$ cat src/rtl/dbus_core_port_pkg.sv
// Shared definitions for the per-core data-bus initiator: bus geometry, op codes,
// FSM encoding and the request-field bundle that is held on the bus.
package dbus_core_port_pkg;

    localparam int NCORES         = 4;
    localparam int DMEM_ADDRW_DEF = 14;

    localparam logic [3:0] OP_LB  = 4'd0;
    localparam logic [3:0] OP_LH  = 4'd1;
    localparam logic [3:0] OP_LW  = 4'd2;
    localparam logic [3:0] OP_LBU = 4'd3;
    localparam logic [3:0] OP_LHU = 4'd4;
    localparam logic [3:0] OP_SB  = 4'd5;
    localparam logic [3:0] OP_SH  = 4'd6;
    localparam logic [3:0] OP_SW  = 4'd7;
    localparam logic [3:0] OP_LR  = 4'd8;
    localparam logic [3:0] OP_SC  = 4'd9;

    typedef enum logic [1:0] {
        ST_IDLE  = 2'd0,
        ST_ISSUE = 2'd1,
        ST_RESP  = 2'd2,
        ST_ERR   = 2'd3
    } state_e;

    typedef struct packed {
        logic        re;
        logic        we;
        logic        is_lr;
        logic        is_sc;
        logic [3:0]  wstrb;
        logic [31:0] wdata;
    } dbus_fields_t;

    // Undefined op codes are reported as errors so they never reach the bus.
    function automatic logic op_misaligned(input logic [3:0] op, input logic [1:0] off);
        case (op)
            OP_LB, OP_LBU, OP_SB:       return 1'b0;
            OP_LH, OP_LHU, OP_SH:       return off[0];
            OP_LW, OP_SW, OP_LR, OP_SC: return off != 2'b00;
            default:                    return 1'b1;
        endcase
    endfunction

endpackage

$ cat src/rtl/dbus_core_port_load_fmt.sv
// Turns the raw bus word into the value handed back to the core: lane select,
// sign/zero extension for loads, the SC status bit, zero for stores.
module dbus_load_fmt
    import dbus_core_port_pkg::*;
(
    input  logic [3:0]  op,
    input  logic [1:0]  off,
    input  logic [31:0] raw,
    output logic [31:0] data
);

    logic [7:0]  byte_sel;
    logic [15:0] half_sel;

    always_comb begin
        byte_sel = raw[{off, 3'b000} +: 8];
        half_sel = raw[{off[1], 4'b0000} +: 16];
        data     = '0;
        case (op)
            OP_LB:        data = {{24{byte_sel[7]}}, byte_sel};
            OP_LBU:       data = {24'b0, byte_sel};
            OP_LH:        data = {{16{half_sel[15]}}, half_sel};
            OP_LHU:       data = {16'b0, half_sel};
            OP_LW, OP_LR: data = raw;
            OP_SC:        data = {31'b0, raw[0]};
            default:      data = '0;
        endcase
    end

endmodule

$ cat src/rtl/dbus_core_port.sv
// Per-core data-bus initiator: one load/store/LR/SC in flight, bus fields held
// across arbiter stalls, formatted response pulsed back to the memory stage.
module dbus_core_port
    import dbus_core_port_pkg::*;
#(
    parameter int DMEM_ADDRW = DMEM_ADDRW_DEF
) (
    input  logic                  clk_i,
    input  logic                  rst_i,
    input  logic                  req_valid_i,
    output logic                  req_ready_o,
    input  logic [3:0]            req_op_i,
    input  logic [31:0]           req_addr_i,
    input  logic [31:0]           req_wdata_i,
    output logic                  resp_valid_o,
    output logic [31:0]           resp_data_o,
    output logic                  resp_err_o,
    output logic                  dbus_re_o,
    output logic                  dbus_we_o,
    output logic [DMEM_ADDRW-1:0] dbus_addr_o,
    output logic [31:0]           dbus_wdata_o,
    output logic [3:0]            dbus_wstrb_o,
    output logic                  dbus_is_lr_o,
    output logic                  dbus_is_sc_o,
    input  logic [31:0]           dbus_rdata_i,
    input  logic                  dbus_stall_i
);

    state_e                state_q, state_d;
    logic [3:0]            op_q;
    logic [1:0]            off_q;
    dbus_fields_t          fld_q, fld_d;
    logic [DMEM_ADDRW-1:0] addr_q;
    logic                  resp_valid_q, resp_err_q;
    logic [31:0]           resp_data_q;
    logic [31:0]           fmt_data;
    logic                  bad_req;
    logic                  unused_addr_hi;

    assign unused_addr_hi = ^req_addr_i[31:DMEM_ADDRW+2];
    assign bad_req        = op_misaligned(req_op_i, req_addr_i[1:0]);

    always_comb begin
        fld_d = '0;
        case (req_op_i)
            OP_LB, OP_LH, OP_LW, OP_LBU, OP_LHU: fld_d.re = 1'b1;
            OP_LR: begin
                fld_d.re    = 1'b1;
                fld_d.is_lr = 1'b1;
            end
            OP_SB: begin
                fld_d.we    = 1'b1;
                fld_d.wstrb = 4'b0001 << req_addr_i[1:0];
                fld_d.wdata = {4{req_wdata_i[7:0]}};
            end
            OP_SH: begin
                fld_d.we    = 1'b1;
                fld_d.wstrb = 4'b0011 << req_addr_i[1:0];
                fld_d.wdata = {2{req_wdata_i[15:0]}};
            end
            OP_SW, OP_SC: begin
                fld_d.we    = 1'b1;
                fld_d.is_sc = (req_op_i == OP_SC);
                fld_d.wstrb = 4'b1111;
                fld_d.wdata = req_wdata_i;
            end
            default: ;
        endcase
    end

    always_comb begin
        state_d = state_q;
        case (state_q)
            ST_IDLE:  if (req_valid_i) state_d = bad_req ? ST_ERR : ST_ISSUE;
            ST_ISSUE: if (!dbus_stall_i) state_d = ST_RESP;
            ST_RESP:  state_d = ST_IDLE;
            ST_ERR:   state_d = ST_IDLE;
            default:  state_d = ST_IDLE;
        endcase
    end

    // Response regs default to zero every cycle so valid/err/data read as pulses;
    // an error response is raised while sitting in ERR, a normal one the cycle after RESP.
    always_ff @(posedge clk_i) begin
        if (rst_i) begin
            state_q      <= ST_IDLE;
            op_q         <= '0;
            off_q        <= '0;
            fld_q        <= '0;
            addr_q       <= '0;
            resp_valid_q <= 1'b0;
            resp_err_q   <= 1'b0;
            resp_data_q  <= '0;
        end else begin
            state_q      <= state_d;
            resp_valid_q <= 1'b0;
            resp_err_q   <= 1'b0;
            resp_data_q  <= '0;
            case (state_q)
                ST_IDLE: begin
                    if (req_valid_i) begin
                        op_q  <= req_op_i;
                        off_q <= req_addr_i[1:0];
                        if (bad_req) begin
                            resp_valid_q <= 1'b1;
                            resp_err_q   <= 1'b1;
                        end else begin
                            fld_q  <= fld_d;
                            addr_q <= req_addr_i[DMEM_ADDRW+1:2];
                        end
                    end
                end
                ST_ISSUE: begin
                    if (!dbus_stall_i) begin
                        fld_q  <= '0;
                        addr_q <= '0;
                    end
                end
                ST_RESP: begin
                    resp_valid_q <= 1'b1;
                    resp_data_q  <= fmt_data;
                end
                default: ;
            endcase
        end
    end

    dbus_load_fmt u_fmt (
        .op   (op_q),
        .off  (off_q),
        .raw  (dbus_rdata_i),
        .data (fmt_data)
    );

    assign req_ready_o  = (state_q == ST_IDLE);
    assign resp_valid_o = resp_valid_q;
    assign resp_err_o   = resp_err_q;
    assign resp_data_o  = resp_data_q;
    assign dbus_re_o    = fld_q.re;
    assign dbus_we_o    = fld_q.we;
    assign dbus_is_lr_o = fld_q.is_lr;
    assign dbus_is_sc_o = fld_q.is_sc;
    assign dbus_wstrb_o = fld_q.wstrb;
    assign dbus_wdata_o = fld_q.wdata;
    assign dbus_addr_o  = addr_q;

endmodule

$ cat config.mk
export PLATFORM = asap7
export DESIGN_NAME = dbus_core_port
export DESIGN_NICKNAME = d
export VERILOG_FILES = /design/src/rtl/dbus_core_port_pkg.sv /design/src/rtl/dbus_core_port_load_fmt.sv /design/src/rtl/dbus_core_port.sv
export SDC_FILE = /design/constraint.sdc
export NUM_CORES = 1
export LEC_CHECK = 0
export CAP_MARGIN = 20
export CELL_PAD_IN_SITES_DETAIL_PLACEMENT = 0
export CELL_PAD_IN_SITES_GLOBAL_PLACEMENT = 1
export CORE_AREA = 1 1 12.7 12.9
export CORNER = BC
export DETAILED_ROUTE_END_ITERATION = 7
export DIE_AREA = 0 0 13.7 13.9
export DONT_BUFFER_PORTS = 1
export PLACE_DENSITY_LB_ADDON = 0.1
export SLEW_MARGIN = 20
export SYNTH_ARGS = -nofsm -noshare
export SYNTH_HDL_FRONTEND = slang
export SYNTH_SLANG_ARGS = --single-unit
$ cat constraint.sdc
# times in ps, capacitances in fF
create_clock -name clk_i -period 690 [get_ports clk_i]
set_input_delay 207 -clock clk_i [delete_from_list [all_inputs] [get_ports clk_i]]
set_output_delay 207 -clock clk_i [all_outputs]
set_load 2 [all_outputs]
Word level (Yosys, flattened, before mapping) --
Index checks and enable logic that the tools add are counted.
Word-level totals: memories kept 0, bits in latches 0, bits in registers 96, input port bits 104, bits in read-only memories 0, logic and storage cells 80, output and inout port bits 89, bits in writable memories 0
Cells by class: bitwise logic cells 2, muxes and demuxes 22, magnitude comparators 0, multiply operators 0, add/subtract/negate cells 0, shifts and indexed selects 4, equality and inequality tests 21, reductions and logical operators 18, divide/modulo/power cells 0
Operators with widths (count):
- $pmux W32 S6 | 1
- $mux W40 | 3
- $pmux W36 S3 | 1
- $pmux W40 S2 | 1
- $mux W14 | 3
- $shiftx A32 B6 Y16 | 1
- $shiftx A32 B6 Y8 | 1
- $pmux W14 S2 | 1
- $eq A4 B3 Y1 const B | 5
- $eq A4 B2 Y1 const B | 4
- $eq A4 B4 Y1 const B | 4
- $reduce_or A2 Y1 | 5
- $eq A4 B1 Y1 const B | 2
- $logic_not A4 Y1 | 2
- $reduce_or A4 Y1 | 2
- $mux W1 | 6
- $mux W2 | 3
- $ne A2 B2 Y1 const B | 3
- $pmux W2 S3 | 1
- $reduce_or A3 Y1 | 2
- $reduce_or A6 Y1 | 1
- $eq A2 B2 Y1 const B | 2
- $reduce_and A2 Y1 | 2
- $reduce_and A4 Y1 | 1
- 8 further kinds | 10

Longest topological paths before layout --
Gate-level depths: netlist (run 1).
depth in word-level cells 6, mapped depth 9, gate-level depth less buffers 5

By module --
A second synthesis (run 1) with hierarchy kept.
Unflattened totals: cells, all modules 543, area total of the unflattened synthesis 68.978 sq um
Modules (own cells, without submodules):
- dbus_core_port | area an instance 57.037 sq um, sequential area each 27.994 sq um, cells an instance 427, instances 1
- dbus_load_fmt | area an instance 11.941 sq um, sequential area each 0.000 sq um, cells an instance 116, instances 1

Worst setup path after synthesis (run 1) --
No wires, ideal clock.
kind input to register, start in req_addr_i[0], end reg fld_q, in the netlist dbus_wdata_o[20], setup slack 293.7 ps, library setup time 15.3 ps, buffers on the path 4, arrival time 381.1 ps, required time 674.7 ps, cell stages on the path 9, path through BUFx3 > OR4x1 > OA21x2 > OA211x2 > BUFx2 > NOR3x1 > BUFx2 > BUFx3 > AO22x1
Between the ends: longest elaborated chain between the ends 4
RTL lines:
- start, declared | RTL line dbus_core_port.sv:13 | input logic [31:0] req_addr_i,
- $reduce_bool A2 Y1 | RTL line dbus_core_port_pkg.sv:40 | OP_LW, OP_SW, OP_LR, OP_SC: return off != 2'b00;
- $pmux W1 S3 (*) | RTL line dbus_core_port_pkg.sv:37 | case (op)
- $ne A2 B2 Y1 (no line) (*)
- $reduce_and A4 Y1 (no line) (*)
- end signal, assigned | RTL line dbus_core_port.sv:108 | fld_q <= fld_d;
- end, declared | RTL line dbus_core_port.sv:32 | dbus_fields_t fld_q, fld_d;
Mark *: on every way between the ends. The rest lies on a longest branch, timed or not. A chain may end at the register's enable or synchronous reset.

Final worst setup path (run 1) --
start in req_op_i[2], end reg addr_q[0] (netlist: dbus_addr_o[0])
Between the ends: longest elaborated chain between the ends 5, elaborated cells between the ends (all ways) 16, those cells by class eq/ne (10); mux (1); reduce/logical (5)
RTL lines:
- start, declared | RTL line dbus_core_port.sv:12 | input logic [3:0] req_op_i,
- $eq A4 B4 Y1 (tied with other cells) | RTL line dbus_core_port_pkg.sv:37
- $reduce_or A4 Y1 / $reduce_or A3 Y1 (equally long branches) | RTL line dbus_core_port_pkg.sv:37
- $pmux W1 S3 (*) | RTL line dbus_core_port_pkg.sv:37
- $ne A2 B2 Y1 (no line) (*)
- $reduce_and A4 Y1 (no line) (*)
- end signal, assigned | RTL line dbus_core_port.sv:109 | addr_q <= req_addr_i[DMEM_ADDRW+1:2];
- end, declared | RTL line dbus_core_port.sv:33 | logic [DMEM_ADDRW-1:0] addr_q;
Marked as above.

==> results of run 1 <==
==> stage by stage <==
step	worst slack, ps	util [%]	hold slack [ps]
after CTS	323.0	51.11	36.59
final	315.8	51.11	36.70
after global routing	313.4	51.11	36.91
after floorplan	293.7	-	34.29
after global placement	262.2	49.30	35.64
after detailed placement	261.2	49.30	35.66
==> metal layers <==
| metal | track usage [%] | vias up | part of all wire [%] |
|---|---|---|---|
| M7 | 0 | - | 0 |
| M6 | 0 | 0 | 0 |
| M2 | 20.97 | 2320 | 39 |
| M5 | 5.844 | 2 | 10 |
| M1 | - | 1767 | - |
| M4 | 5.232 | 116 | 13 |
| M3 | 14.24 | 394 | 38 |
==> registers in the layout, summed over array words and instances, names as in the netlist, 2 cells and up <==
register and cells:
dbus_addr_o 14, dbus_wdata_o 32, dbus_wstrb_o 4, off_q 2, op_q 4, resp_data_o 32
state_q 2
==> kinds of logic (layout without fill, tap and decap cells) <==
group                      after synthesis  count (layout)  synth area share, %
AOI/OAI and AO/OA                      191             191                33.15
adders and majority gates                1               1               0.1945
DFF                                     96              96                41.49
buffers and inverters                  143             121                11.58
xor gates and xnor gates                 4               4               0.9507
and+or+nand+nor                         95              95                12.64
==> cells in the final DEF (no fill, tap or decap), types with 3 or more instances in the layout <==
cell type,synthesis,layout
OR2x2,4,4
INVx1,105,105
AND3x1,8,8
AO22x2,10,10
AO222x2,13,13
OR3x1,5,5
AO32x1,11,11
XNOR2x2,3,3
AND4x1,6,6
OA211x2,27,27
AOI21x1,4,4
BUFx4,0,9
OR4x1,4,4
NAND2x1,5,5
AND2x2,56,56
AO21x1,40,40
AO22x1,45,45
NOR2x1,6,6
DFFHQNx1,96,96
OA21x2,37,37
==> area by class of cell <==
type                    count  area share (%)
multi-input cells         291           45.76
flip-flops and latches     96           40.45
inverters                 105           6.636
well taps                  86           3.623
clock buffers              10           1.959
clock inverters             6           1.580
==> path summary, 6_finish.rpt <==
check	slack, ps	cells after the start	endpoint
max	316	5	dbus_addr_o[0]
min	37	1	dbus_is_lr_o
max reg2reg	380	5	resp_data_o[17]
min reg2reg	37	1	dbus_is_lr_o
==> report_power, final <==
part / total, W / internal (W) / leakage, nW / switching, W
sequential: 0.000227 / 0.000221 / 15.8 / 0.00000596
clock: 0.000143 / 0.0000591 / 1.69 / 0.0000838
combinational: 0.0000884 / 0.0000415 / 25.3 / 0.0000468
total: 0.000458 / 0.000321 / 42.8 / 0.000137
==> qor.txt, run 1 <==
DRT Wirelength - 1494 µm
Pwr Total - 0.0004577 W
total CTS buffers - 9
startpoint types - input pin
final net count - 607
global-route wire length before repair - 2223 µm
Crit path max-delay family - simple AND/OR/NAND/NOR gates
Distinct cells, synth - 29
total area of sequential cells - 27.99 µm²
crit share post-route - 54.23%
WL M4 - 198 µm
DR WL/cell - 2.515 µm
largest net degree at the start of global routing - 40
Via Count - 4599
HP Class - flop to flop
clk root buf - BUFx4
post-route cell area - 69.21 µm²
Filler cells - 709
RSZ-0062 raised after global routing - false
clk sinks - 96
share of layout cells above drive strength 1 - 33.07%
cell area after technology mapping - 67.48 µm²
Placed Instances - 578
RePlAce Congestion - 0.5526
Area Overhead vs Synth - 2.572%
M2 Routed Length - 580 µm
DP HPWL - 1116 µm
Initial DRT Pass Iterations - 4
Max Fclk - 2672 MHz
clock slew at reported path FFs - 22 ps
TNS Setup - 0 ps
Final Hold Fails - 0
Non-Filler Instances - 594
CTS H-tree depth - 3
post-synthesis async set-or-reset flop share - 0%
cts hold-fix bufs - 0
Slowest-stage cell, CP - OA21x2
max incr delay on CP - 59 ps
most used cell, CP - OR4x1
crit path cell chain - OR4x1, AND3x1, OR4x1, OA21x2, AO22x1
Post-synth top cells - 105 x INVx1, 96 x DFFHQNx1, 56 x AND2x2
critical path buffer and inverter count - 0
top-count cell post-synth - INVx1
PwrDens - 6614 nW/µm²
Worst-Skew Late Latency - 50 ps
placed cell areas - 66.76 µm²
launch point of the worst hold path - dbus_is_lr_o
chip height - 13.90 µm
prevailing post-synth register cell - DFFHQNx1
PortBufs - 0
WL M3 - 564 µm
maximum clock path buffer count - 2
area of the multi-input gates - 31.67 µm²
Via density - 7.742
initial core utilization - 49.83%
Synth Area per Inst - 0.1273 µm²
largest area contributor in the netlist - DFFHQNx1
Required @ worst endpoint - 738 ps
number of diodes - 0
Area contributors post-synth - DFFHQNx1 41%, AO22x1 8.8%, AND2x2 7.3%
WS Path Type - input pin to flop
DRT iter0 DRCs - 126
fin crit period - 374.2 ps
YS warnings - 1
actual slew at the worst max-slew pin - 173.6 ps
Leakage - 42.76 nW
post-CTS setup buffer count - 0
Synth top area share - 41.49%
Max FO, Critical Path - 39
outcome - finished, final reports clean
CP Launch Point - req_op_i[2]
VDD IR max - 2.194 mV
WP data arrival - 422 ps
CP Capture Type - flop
reg2reg start - off_q[1]
Mapped Cells - 530
Die W - 13.70 µm
Mapped Nets - 634
Die ar. - 190.4 µm²
Tot GR Track Use - 9.221%
Core Area - 135.4 µm²
cts repair resizes - 0
Rows - 43
io pins - 193
GRT overflow - 0
final setup skew - 3.924 ps
Max-Cap Viols - 0
vias in the first global route - 4124
ANT nets after route - 0
CTS tree - built
Seq cells post-synth - 96
Residual DRC - 0
Final Max Tran Viols - 0
register area share after synthesis - 41.49%
# setup viols final - 0
Slew headroom - 45.76%
Note: power is estimated with default switching activity, not from simulation.
==> run 2: changes to the inputs <==
--- a/config.mk
+++ b/config.mk
@@ -8,10 +8,10 @@
 export CAP_MARGIN = 20
 export CELL_PAD_IN_SITES_DETAIL_PLACEMENT = 0
 export CELL_PAD_IN_SITES_GLOBAL_PLACEMENT = 1
-export CORE_AREA = 1 1 12.7 12.9
+export CORE_AREA = 1 1 13 13.2
 export CORNER = BC
 export DETAILED_ROUTE_END_ITERATION = 7
-export DIE_AREA = 0 0 13.7 13.9
+export DIE_AREA = 0 0 14 14.2
 export DONT_BUFFER_PORTS = 1
 export PLACE_DENSITY_LB_ADDON = 0.1
 export SLEW_MARGIN = 20
==> constraint.sdc (replaced) <==
# times in ps, capacitances in fF
create_clock -name clk_i -period 370 [get_ports clk_i]
set_input_delay 111 -clock clk_i [delete_from_list [all_inputs] [get_ports clk_i]]
set_output_delay 111 -clock clk_i [all_outputs]
set_load 2 [all_outputs]
==> qor.txt, run 2 (synthesis results as in run 1) <==
M2 Routed Length - 571 µm (-1.6%)
actual slew at the worst max-slew pin - 140.1 ps (-33.52 ps)
post-route cell area - 70.20 µm² (+1.4%)
outcome - finished, final reports clean
critical path depth - 6 (+1)
io pins - 193 (unchanged)
commonest non-fill, non-tap cell in the layout - INVx1
cts repair resizes - 0 (unchanged)
clk sinks - 96 (unchanged)
Via Count - 4727 (+2.8%)
number of diodes - 0 (unchanged)
critical path buffer and inverter count - 2 (+2)
Final Hold Fails - 0 (unchanged)
Filler cells - 771 (+8.7%)
reg2reg path depth - 6 (+1)
chip height - 14.20 µm (+2.2%)
CP Launch Point - off_q[1]
clk root buf - BUFx4
Pwr Total - 0.0008873 W (+94%)
ANT nets after route - 0 (unchanged)
share of layout cells above drive strength 1 - 33.72% (+0.65 points)
PortBufs - 0 (unchanged)
clock slew at reported path FFs - 21 ps (about the same)
final net count - 612 (+0.82%)
maximum clock path buffer count - 2 (unchanged)
Worst-Skew Late Latency - 50 ps (about the same)
Required @ worst endpoint - 420 ps (-318 ps)
VDD IR max - 3.442 mV (+57%)
final setup skew - 3.915 ps (-0.009100 ps)
R2R setup slack - 92 ps (-287 ps)
RSZ-0062 raised after global routing - false
Max FO, Critical Path - 19 (-51%)
TNS Setup - 0 ps (unchanged)
Final Max Tran Viols - 0 (unchanged)
Tot GR Track Use - 9.086% (-0.14 points)
max incr delay on CP - 81 ps (+22 ps)
leading cell types in the layout, fill and taps excluded - 105 x INVx1, 96 x DFFHQNx1, 56 x AND2x2
post-CTS setup buffer count - 0 (unchanged)
Via density - 7.865 (+1.6%)
WL M4 - 232 µm (+17%)
WS Path Type - flop to flop
startpoint types - flop
reg2reg start - off_q[1]
CP Capture Type - flop
Rows - 44 (+2.3%)
HP Class - flop to flop
critical path capture point - resp_data_o[16]
RePlAce Congestion - 0.5595 (+1.2%)
Max-Cap Viols - 0 (unchanged)
cts hold-fix bufs - 0 (unchanged)
Non-Filler Instances - 601 (+1.2%)
Slowest-stage cell, CP - DFFHQNx1
fin crit period - 277.7 ps
PwrDens - 12640 nW/µm² (+91%)
WP data arrival - 327 ps (-95 ps)
initial core utilization - 47.59% (-2.2 points)
Crit path max-delay family - compound AO/OA/AOI/OAI gates
Max Fclk - 3602 MHz
Leakage - 43.55 nW (+1.8%)
crit path cell chain - INVx1, BUFx3, AOI21x1, AOI211x1, AO21x1, OA21x2
WL M3 - 576 µm (+2.1%)
Area Overhead vs Synth - 4.041%
Initial DRT Pass Iterations - 3 (-1)
CTS H-tree depth - 3 (unchanged)
DP HPWL - 1138 µm (+2.0%)
placed cell areas - 67.26 µm² (+0.74%)
GRT overflow - 0 (unchanged)
Die ar. - 198.8 µm² (+4.4%)
reg-to-reg endpoint - resp_data_o[16]
crit share post-route - 75.04%
vias in the first global route - 4172 (+1.2%)
DP Worst Slack - 69.82 ps (-191.3 ps)
Slew headroom - 56.23% (+10 points)
Die W - 14 µm (+2.2%)
total CTS buffers - 9 (unchanged)
CTS tree - built
largest net degree at the start of global routing - 40 (unchanged)
Residual DRC - 0 (unchanged)
Final WS setup - 92.34 ps (-223.5 ps)
Core Area - 141.8 µm² (+4.7%)
Placed Instances - 585 (+1.2%)
DR WL/cell - 2.554 µm (+1.5%)
# setup viols final - 0 (unchanged)
global-route wire length before repair - 2257 µm (+1.5%)
DRT iter0 DRCs - 63 (-50%)
DRT Wirelength - 1535 µm (+2.7%)
-- run 2: worst register-to-register path: cells and delay by family (launching register included) --
| family | cells | stage delay (ps) |
|---|---|---|
| AO/OA/AOI/OAI | 4 | 158 |
| buffers and inverters | 2 | 40 |
| flip-flops | 1 | 81 |
-- run 2: metal layers --
metal / track usage [%] / vias to the layer above / share of wire (%)
M1: - / 1777 / -
M5: 5.412 / 0 / 10
M7: 0 / - / 0
M2: 20.58 / 2452 / 37
M6: 0 / 0 / 0
M4: 5.253 / 111 / 15
M3: 14.20 / 387 / 38
-- run 2: worst min-delay path by stage --
stage,start,endpoint,slack (ps),cells after the start
3_5_place_dp,dbus_is_lr_o,dbus_is_lr_o,36,1
2_1_floorplan,dbus_is_lr_o,dbus_is_lr_o,34,1
4_1_cts,dbus_is_lr_o,dbus_is_lr_o,36,1
5_1_grt,dbus_is_lr_o,dbus_is_lr_o,37,1
3_3_place_gp,dbus_is_lr_o,dbus_is_lr_o,35,1
6_report,dbus_is_lr_o,dbus_is_lr_o,36,1
-- run 2: metrics by stage --
stage | util, % | hold slack, ps
floorplan | - | 34.29
global placement | 47.44 | 35.35
detailed placement | 47.44 | 35.71
CTS | 49.52 | 36.16
global route | 49.52 | 37.31
finish | 49.52 | 36.19
-- run 2: layout make-up --
cell class,instances,area (µm²),share of cell area (%)
clock buffers,11,1.793,2.555
inverters,105,4.593,6.542
flip-flops and latches,96,27.99,39.88
well taps,88,2.566,3.655
multi-input cells,291,31.67,45.11
repair buffers,5,0.4374,0.6231
clock inverters,5,1.152,1.641
-- run 2: report_power, final --
group | switching [W] | internal (W) | total [W]
Clock | 0.000154 | 0.000143 | 0.000297
Combinational | 0.0000887 | 0.0000790 | 0.000168
Sequential | 0.0000111 | 0.000411 | 0.000422
Total | 0.000254 | 0.000634 | 0.000887
==> run 3: changes to the inputs <==
--- a/config.mk
+++ b/config.mk
@@ -8,10 +8,10 @@
 export CAP_MARGIN = 20
 export CELL_PAD_IN_SITES_DETAIL_PLACEMENT = 0
 export CELL_PAD_IN_SITES_GLOBAL_PLACEMENT = 1
-export CORE_AREA = 1 1 13 13.2
+export CORE_AREA = 1 1 13.7 13.9
 export CORNER = BC
 export DETAILED_ROUTE_END_ITERATION = 7
-export DIE_AREA = 0 0 14 14.2
+export DIE_AREA = 0 0 14.7 14.9
 export DONT_BUFFER_PORTS = 1
 export PLACE_DENSITY_LB_ADDON = 0.1
 export SLEW_MARGIN = 20
==> constraint.sdc (replaced) <==
# times in ps, capacitances in fF
create_clock -name clk_i -period 245 [get_ports clk_i]
set_input_delay 73.5 -clock clk_i [delete_from_list [all_inputs] [get_ports clk_i]]
set_output_delay 73.5 -clock clk_i [all_outputs]
set_load 2 [all_outputs]
==> qor.txt, run 3 (synthesis results as in run 1) <==
Worst-Skew Late Latency - 50 ps (about the same)
Leakage - 44.72 nW (+2.7%)
chip height - 14.90 µm (+4.9%)
TNS Setup - 0 ps (unchanged)
final setup skew - 3.625 ps (-0.2906 ps)
startpoint types - flop
Rows - 47 (+6.8%)
Max Fclk - 4448 MHz
Required @ worst endpoint - 172 ps (-248 ps)
Max-Cap Viols - 0 (unchanged)
Pint - 0.0008756 W (+38%)
DP HPWL - 1215 µm (+6.8%)
RSZ-0062 raised after global routing - false
RePlAce Congestion - 0.5725 (+2.3%)
Final Hold Fails - 0 (unchanged)
clk sinks - 96 (unchanged)
Via density - 7.544 (-4.1%)
final net count - 628 (+2.6%)
PortBufs - 0 (unchanged)
commonest non-fill, non-tap cell in the layout - INVx1
fin crit period - 224.8 ps
VDD IR max - 3.461 mV (+0.56%)
WHS Endpoint - dbus_re_o
placed cell areas - 69.24 µm² (+2.9%)
Initial DRT Pass Iterations - 4 (+1)
outcome - finished, final reports clean
Final Max Tran Viols - 0 (unchanged)
vias in the first global route - 4209 (+0.89%)
R2R setup slack - 36 ps (-57 ps)
io pins - 193 (unchanged)
CTS H-tree depth - 3 (unchanged)
Comb power frac - 21.4% (+2.5 points)
# setup viols final - 0 (unchanged)
clock slew at reported path FFs - 25 ps (+4 ps)
actual slew at the worst max-slew pin - 82.06 ps (-58.01 ps)
GRT overflow - 0 (unchanged)
WS Path Type - flop to output pin
PwrDens - 17870 nW/µm² (+41%)
Via Count - 4700 (-0.57%)
Residual DRC - 0 (unchanged)
Psw - 0.0004044 W (+59%)
Max FO, Critical Path - 8 (-11)
reg2reg start - off_q[1]
crit share post-route - 91.76%
DRT iter0 DRCs - 147 (+130%)
share of layout cells above drive strength 1 - 35.73% (+2.0 points)
maximum clock path buffer count - 2 (unchanged)
initial core utilization - 42.08% (-5.5 points)
largest net degree at the start of global routing - 33 (-18%)
hold depth - 1 (unchanged)
total CTS buffers - 9 (unchanged)
sw frac - 31.59% (+3.0 points)
ANT nets after route - 0 (unchanged)
post-route cell area - 71.62 µm² (+2.0%)
DP Worst Slack - 1.083 ps (-68.74 ps)
Reg power frac - 49.8% (+2.2 points)
Slew headroom - 74.36% (+18 points)
Die ar. - 219.0 µm² (+10%)
cts hold-fix bufs - 0 (unchanged)
WP data arrival - 151 ps (-176 ps)
clk root buf - BUFx4
Core Area - 160.4 µm² (+13%)
Tot GR Track Use - 8.594% (-0.49 points)
Filler cells - 827 (+7.3%)
clock share of power - 28.8% (-4.7 points)
leading cell types in the layout, fill and taps excluded - 105 x INVx1, 96 x DFFHQNx1, 56 x AND2x2
cts repair resizes - 0 (unchanged)
WL M4 - 234 µm (+0.86%)
launch point of the worst hold path - rst_i
Final WS setup - 20.20 ps (-72.14 ps)
post-CTS setup buffer count - 0 (unchanged)
M2 Routed Length - 588 µm (+3.0%)
global-route wire length before repair - 2337 µm (+3.5%)
DRT Wirelength - 1601 µm (+4.3%)
reg2reg path depth - 5 (-1)
Die W - 14.70 µm (+5.0%)
Area Overhead vs Synth - 6.137%
number of diodes - 0 (unchanged)
HP Class - input pin to flop
CP Capture Type - output pin
WL M3 - 645 µm (+12%)
DR WL/cell - 2.570 µm (+0.62%)
reg-to-reg endpoint - resp_data_o[23]
CTS tree - built
-- run 3: changes by cell type in the layout (fill, tap and decap cells not counted), sizes merged --
cell	delta
INV	+2
BUF	+14
-- run 3: worst max-delay path, stage by stage, from the launching register on --
cell      delay [ps]
DFFHQNx1          54
AND2x2            26
BUFx3             19
-- run 3: per-stage QoR --
stage                     cells  utilization [%]  hold slack, ps  total power (W)
after floorplan             530                -           34.29        0.0009124
after global placement      607            43.18           35.37        0.0009346
after detailed placement    607            43.18           35.43        0.0009357
after CTS                   623            44.66           10.94         0.001287
after global routing        623            44.66           8.683         0.001315
final                       623            44.66           12.02         0.001280
-- run 3: layer usage --
metal  share of wire, %  global-route usage [%]  vias to the layer above
M7                    0                       0                        -
M6                    0                       0                        0
M1                    -                       -                     1809
M4                   15                   4.888                      110
M3                   40                   14.17                      373
M5                  8.4                   4.948                        0
M2                   37                   18.91                     2408
-- run 3: worst max path at each step --
stage,cells past startpoint,endpoint,start,slack (ps)
3_3_place_gp,7,dbus_we_o,req_op_i[2],2
4_1_cts,2,req_ready_o,state_q[0],19
2_1_floorplan,9,dbus_wdata_o[20],req_op_i[1],-15
6_report,2,req_ready_o,state_q[0],20
5_1_grt,2,req_ready_o,state_q[0],13
3_5_place_dp,7,dbus_we_o,req_op_i[2],1
-- run 3: power by group through the flow --
stage / combinational, W / clock, W / sequential [W]
after floorplan: 0.000260 / 0 / 0.000652
after global placement: 0.000274 / 0 / 0.000661
after detailed placement: 0.000274 / 0 / 0.000661
after CTS: 0.000275 / 0.000375 / 0.000637
after global routing: 0.000286 / 0.000391 / 0.000639
final: 0.000274 / 0.000369 / 0.000637
-- run 3: layout make-up --
type                    count  area, µm²  area share [%]
clock inverters             7      1.458           2.036
repair buffers             21      2.245           3.135
inverters                 105      4.593           6.413
multi-input cells         291      31.67           44.22
flip-flops and latches     96      27.99           39.09
well taps                  94      2.741           3.827
clock buffers               9     0.9185           1.283
